### src/rtl/stepper_motion_ctrl.sv
`default_nettype none
// ============================================================================
// Module      : stepper_motion_ctrl
// Description : Stepper motion controller. Moves are accepted over a
//               valid/ready handshake as (steps, dir, period, mode). The step
//               rate ramps from a start period down to the commanded period.
//               The controller drives 4 coil lines in wave, full or half step
//               and tracks a signed absolute position.
// Ports       : clk, rst_n (async, active-low)
//               en                 driver enable (0 = coils off, abort move)
//               cmd_valid/ready    command handshake
//               cmd_dir/mode/steps/period  command fields
//               abort              stop the current move
//               busy, done, step_pulse     status
//               position           signed step count
//               signal_out[3:0]    registered coil drive
// Revision    : 1.0 - initial release
// ============================================================================
module stepper_motion_ctrl #(
   parameter int CNT_W        = 24,
   parameter int STEP_W       = 16,
   parameter int POS_W        = 32,
   parameter int START_PERIOD = 200000,
   parameter int RAMP_DEC     = 1000
) (
   input  logic              clk,
   input  logic              rst_n,
   input  logic              en,
   input  logic              cmd_valid,
   output logic              cmd_ready,
   input  logic              cmd_dir,
   input  logic [1:0]        cmd_mode,
   input  logic [STEP_W-1:0] cmd_steps,
   input  logic [CNT_W-1:0]  cmd_period,
   input  logic              abort,
   output logic              busy,
   output logic              done,
   output logic              step_pulse,
   output logic [POS_W-1:0]  position,
   output logic [3:0]        signal_out
);

   localparam logic [1:0] S_IDLE = 2'd0;
   localparam logic [1:0] S_RUN  = 2'd1;
   localparam logic [1:0] S_DONE = 2'd2;

   localparam logic [CNT_W-1:0] c_start = CNT_W'(START_PERIOD);
   localparam logic [CNT_W-1:0] c_dec   = CNT_W'(RAMP_DEC);
   localparam logic [CNT_W-1:0] c_min   = CNT_W'(2);

   logic [1:0]        r_state;
   logic [2:0]        r_idx;
   logic              r_dir;
   logic              r_half;
   logic [CNT_W-1:0]  r_tgt;
   logic [CNT_W-1:0]  r_cur;
   logic [CNT_W-1:0]  r_timer;
   logic [STEP_W-1:0] r_remaining;
   logic [POS_W-1:0]  r_pos;
   logic [3:0]        r_signal;
   logic              r_step_pulse;

   logic              w_accept;
   logic              w_step;
   logic [CNT_W-1:0]  w_tgt;
   logic [CNT_W-1:0]  w_cur0;
   logic [CNT_W:0]    w_floor;
   logic [CNT_W-1:0]  w_cur_ramped;
   logic [2:0]        w_inc;
   logic [2:0]        w_idx_next;
   logic [3:0]        w_phase;

   assign cmd_ready  = (r_state == S_IDLE) && en;
   assign busy       = (r_state == S_RUN);
   assign done       = (r_state == S_DONE);
   assign step_pulse = r_step_pulse;
   assign position   = r_pos;
   assign signal_out = r_signal;

   assign w_accept = cmd_valid && cmd_ready;
   assign w_step   = (r_state == S_RUN) && (r_timer == '0);

   // Target period is floored at 2 so the reload value cur-1 is never 0.
   assign w_tgt  = (cmd_period < c_min) ? c_min : cmd_period;
   assign w_cur0 = (RAMP_DEC == 0) ? w_tgt : ((c_start > w_tgt) ? c_start : w_tgt);

   // Ramp: cur-RAMP_DEC, but never below the target and never wrapping.
   assign w_floor      = {1'b0, r_tgt} + {1'b0, c_dec};
   assign w_cur_ramped = ({1'b0, r_cur} >= w_floor) ? (r_cur - c_dec) : r_tgt;

   assign w_inc = r_half ? 3'd1 : 3'd2;

   // Next phase index: realigned on accept so wave sits on single-coil
   // (even) phases and full on two-coil (odd) phases; 3-bit wrap gives mod 8.
   always_comb begin
      w_idx_next = r_idx;
      if (w_accept) begin
         case (cmd_mode)
            2'b00:   w_idx_next = {r_idx[2:1], 1'b0};
            2'b01:   w_idx_next = {r_idx[2:1], 1'b1};
            default: w_idx_next = r_idx;
         endcase
      end else if (w_step) begin
         w_idx_next = r_dir ? (r_idx + w_inc) : (r_idx - w_inc);
      end
   end

   always_comb begin
      w_phase = 4'b1000;
      case (w_idx_next)
         3'd0:    w_phase = 4'b1000;
         3'd1:    w_phase = 4'b1100;
         3'd2:    w_phase = 4'b0100;
         3'd3:    w_phase = 4'b0110;
         3'd4:    w_phase = 4'b0010;
         3'd5:    w_phase = 4'b0011;
         3'd6:    w_phase = 4'b0001;
         default: w_phase = 4'b1001;
      endcase
   end

   always_ff @(posedge clk or negedge rst_n) begin
      if (!rst_n) begin
         r_state      <= S_IDLE;
         r_idx        <= 3'd0;
         r_dir        <= 1'b0;
         r_half       <= 1'b0;
         r_tgt        <= c_min;
         r_cur        <= c_min;
         r_timer      <= '0;
         r_remaining  <= '0;
         r_pos        <= '0;
         r_signal     <= 4'b0000;
         r_step_pulse <= 1'b0;
      end else begin
         r_idx        <= w_idx_next;
         r_signal     <= en ? w_phase : 4'b0000;
         r_step_pulse <= w_step;

         if (w_step) begin
            r_pos <= r_dir ? (r_pos + POS_W'(1)) : (r_pos - POS_W'(1));
         end

         case (r_state)
            S_IDLE: begin
               if (w_accept) begin
                  r_dir       <= cmd_dir;
                  r_half      <= cmd_mode[1];
                  r_tgt       <= w_tgt;
                  r_cur       <= w_cur0;
                  r_timer     <= w_cur0 - CNT_W'(1);
                  r_remaining <= cmd_steps;
                  r_state     <= (cmd_steps == '0) ? S_DONE : S_RUN;
               end
            end
            S_RUN: begin
               if (w_step) begin
                  r_remaining <= r_remaining - STEP_W'(1);
                  r_cur       <= w_cur_ramped;
                  r_timer     <= w_cur_ramped - CNT_W'(1);
               end else begin
                  r_timer <= r_timer - CNT_W'(1);
               end
               // A step falling on the abort edge is still taken above.
               if ((w_step && (r_remaining == STEP_W'(1))) || abort || !en) begin
                  r_state <= S_DONE;
               end
            end
            S_DONE: r_state <= S_IDLE;
            default: r_state <= S_IDLE;
         endcase
      end
   end

endmodule
`default_nettype wire
### config.mk
export PLATFORM = asap7
export DESIGN_NAME = stepper_motion_ctrl
export DESIGN_NICKNAME = d
export VERILOG_FILES = /design/src/rtl/stepper_motion_ctrl.sv
export SDC_FILE = /design/constraint.sdc
export NUM_CORES = 1
export LEC_CHECK = 0
export BUFFER_PORTS_ARGS = -buffer_cell BUFx2_ASAP7_75t_R
export CORE_UTILIZATION = 60
export CORNER = TC
export CTS_BUF_LIST = BUFx2_ASAP7_75t_R BUFx4_ASAP7_75t_R BUFx8_ASAP7_75t_R
export DETAILED_ROUTE_END_ITERATION = 7
export HOLD_SLACK_MARGIN = 15.0
export PLACE_DENSITY = 0.84
export SYNTH_ARGS = -nofsm -noshare
export SYNTH_HDL_FRONTEND = slang
export SYNTH_SLANG_ARGS = --single-unit
### constraint.sdc
# times in ps, capacitances in fF
create_clock -name clk -period 865 [get_ports clk]
set_input_delay 43.25 -clock clk [delete_from_list [all_inputs] [get_ports clk]]
set_output_delay 43.25 -clock clk [all_outputs]
set_load 2 [all_outputs]
==> reports/qor.csv <==
metric,value,unit
syn-instance-count,1187,
syn_area_per_cell,0.131,um^2
cts.sinks,132,
status,"complete, no violations",
area_growth,12.7,%
p_leak,128,nW
maxCapViolCount,0,
synth_flop_cell,DFFASRHQNx1,
highest_layer,M5,
wl_m2,1170,um
grt_first_pass_wirelength,5730,um
gp_congestion,0.616,
cts_tree,built,
nets,1471,
critPathMaxStageDelay,83,ps
m4_length,482,um
synth_top_area_cell,DFFASRHQNx1,
fmax,1290,MHz
ys_types,45,
fillers,1305,
final_core_util,68.5,%
hold_viol,0,
core,256,um^2
tightest_slew,260,ps
grt_overflow,0,
fp.dieW,18.1,um
synth.area.top_cells,"DFFASRHQNx1 32%, XNOR2x2 8.7%, AO21x1 7.5%",
cts_setup_buffers,0,
syn_area,156,um^2
numCtsBuffers,17,
setup_slack,88.4,ps
fp.dieArea,328,um^2
grt_pass1_vias,11300,
arrival,836,ps
antenna_cells,0,
endpoint_kind,flip-flop,
synth_most_common_cell,AO21x1,
rows,59,
slew_headroom,18.7,%
post_cts_resized,0,
dp_hpwl,2520,um
hold_buffers,72,
rsz0062_at_grt,false,
setup_viol,0,
drc,0,
async_flop_share,100,%
fin_crit,777,ps
irDropWorstVdd,3.68,mV
cp.required,924,ps
vias,12700,
cp_max_fo,16,
yosysWarnings,1,
vias_per_cell,8.21,
finalSetupTns,0,ps
io_buffers,87,
dp_slack,108,ps
drive_above_1_share,33.1,%
grt_max_degree,75,
routed-wl-m3,1930,um
cp_slowest_cell,DFFASRHQNx1,
powerDensity,7320,mW/mm^2
multiInputGateArea,94.5,um^2
ys_seq_elements,132,
grt_util_all_layers,13.5,%
wl_per_cell,2.37,um
clkTransAtPathRegs,18,ps
drt_iter0_drc,418,
synth_top_area_share,32.1,%
min_period_over_period,89.8,%
start_util,60.8,%
crit_chain,OA211x2 -> AO21x1 -> OR4x1 -> XNOR2x2 -> MAJx2 -> OA21x2 -> NOR2x1 -> BUFx3 -> AOI21x1 -> OR3x1 -> OR4x2 -> NOR3x1 -> AND4x1 -> AND2x2 -> OA31x2,
cts-root-buf,BUFx4,
clock_skew,7.68,ps
yosysSeqAreaShare,32.1,%
cp-start-kind,flip-flop,
hold_path.class,in -> reg,
die_y,18.1,um
clock_path_buffers,2,
seqCellArea,50.0,um^2
whs,17.8,ps
path_class,reg -> reg,
postRouteAntennaNets,0,
yosys-top-cells-count,"134 x AO21x1, 132 x DFFASRHQNx1, 109 x INVx1, 85 x XNOR2x2, 77 x BUFx2",
insertion_delay,82,ps
totalPowerFinal,1.29,mW
drv_slew,0,
num_io_pins,88,
wl,3690,um
cts.htree.levels,4,
dr.pass1.iters,4,
cell usage in the layout (no fill, tap or decap), drive strengths merged, types with 9 or more instances in the layout:
cell type | Yosys | layout
OR2 | 14 | 14
TIEHI | 1 | 132
BUF | 86 | 188
AOI211 | 10 | 10
AND4 | 36 | 36
DFFASRHQN | 132 | 132
AO32 | 14 | 14
AO21 | 136 | 136
OR3 | 47 | 47
NOR2 | 55 | 55
AOI22 | 9 | 9
AOI21 | 39 | 39
NAND2 | 49 | 49
OAI22 | 11 | 11
OR4 | 38 | 38
INV | 109 | 121
AND3 | 66 | 66
XNOR2 | 86 | 86
OA21 | 51 | 51
OA211 | 27 | 27
AND5 | 9 | 9
OAI21 | 28 | 28
AND2 | 56 | 56
OR5 | 13 | 13
per-stage QoR:
stage	std cells	instance area, um^2
floorplan	1318	162
global placement	1446	166
detailed placement	1446	166
CTS	1550	176
global route	1552	176
finish	1552	176
registers in the layout (all words and copies together) (netlist names):
signal	cells
position	32
r_idx	3
r_tgt	24
r_dir	1
r_state	2
r_timer	24
step_pulse	1
signal_out	4
r_remaining	16
r_half	1
r_cur	24
cell type report:
| class | instances | area share (%) |
|---|---|---|
| multi-input cells | 859 | 53.8 |
| flip-flops and latches | 132 | 28.5 |
| repair buffers | 170 | 7.14 |
| tie cells | 132 | 3.29 |
| inverters | 109 | 2.72 |
| well taps | 118 | 1.96 |
| clock buffers | 18 | 1.69 |
| clock inverters | 14 | 0.962 |
kinds of logic after synthesis:
group                      Yosys count  synth area share, %
AOI/OAI and AO/OA                  364                 26.4
xor gates and xnor gates            94                 9.67
and+or+nand+nor                    394                 23.8
buffers and inverters              195                 7.33
adders and majority gates            7                0.682
other                                1               0.0280
DFF                                132                 32.1
per-layer routing:
layer | vias to the layer above | GRT usage, %
M1 | 4550 | -
M2 | 6953 | 30.3
M3 | 1124 | 29.3
M4 | 110 | 3.40
M5 | 0 | 2.74
M6 | 0 | 0
M7 | - | 0
worst paths after layout:
kind / cells past startpoint / slack, ps / end / startpoint
worst max-delay path: 15 / 88 / r_timer[16] / r_tgt[5]
worst min-delay path: 4 / 18 / r_tgt[22] / cmd_period[22]
worst max register to register: 15 / 88 / r_timer[16] / r_tgt[5]
worst min register to register: 1 / 61 / r_remaining[3] / r_remaining[3]
max in group asynchronous: 5 / 719 / r_tgt[21] / rst_n
min in group asynchronous: 5 / 34 / r_timer[20] / rst_n
report_power, final:
group	internal (mW)	total [mW]	switching, mW	leakage (nW)
logic	0.366	0.776	0.411	101
registers	0.252	0.354	0.103	21.8
clock network	0.0737	0.156	0.0823	5.50
total	0.691	1.29	0.595	128
worst max-delay path, delay by kind of cell, from the launching register on:
kind	cells	cell delay, ps
AND/OR/NAND/NOR	7	342
adder cells (fa/ha/maj)	1	29
XOR/XNOR	1	33
buffers and inverters	1	53
AO/OA/AOI/OAI	5	201
flip-flops	1	83
Note: power is estimated with default switching activity, not from simulation.
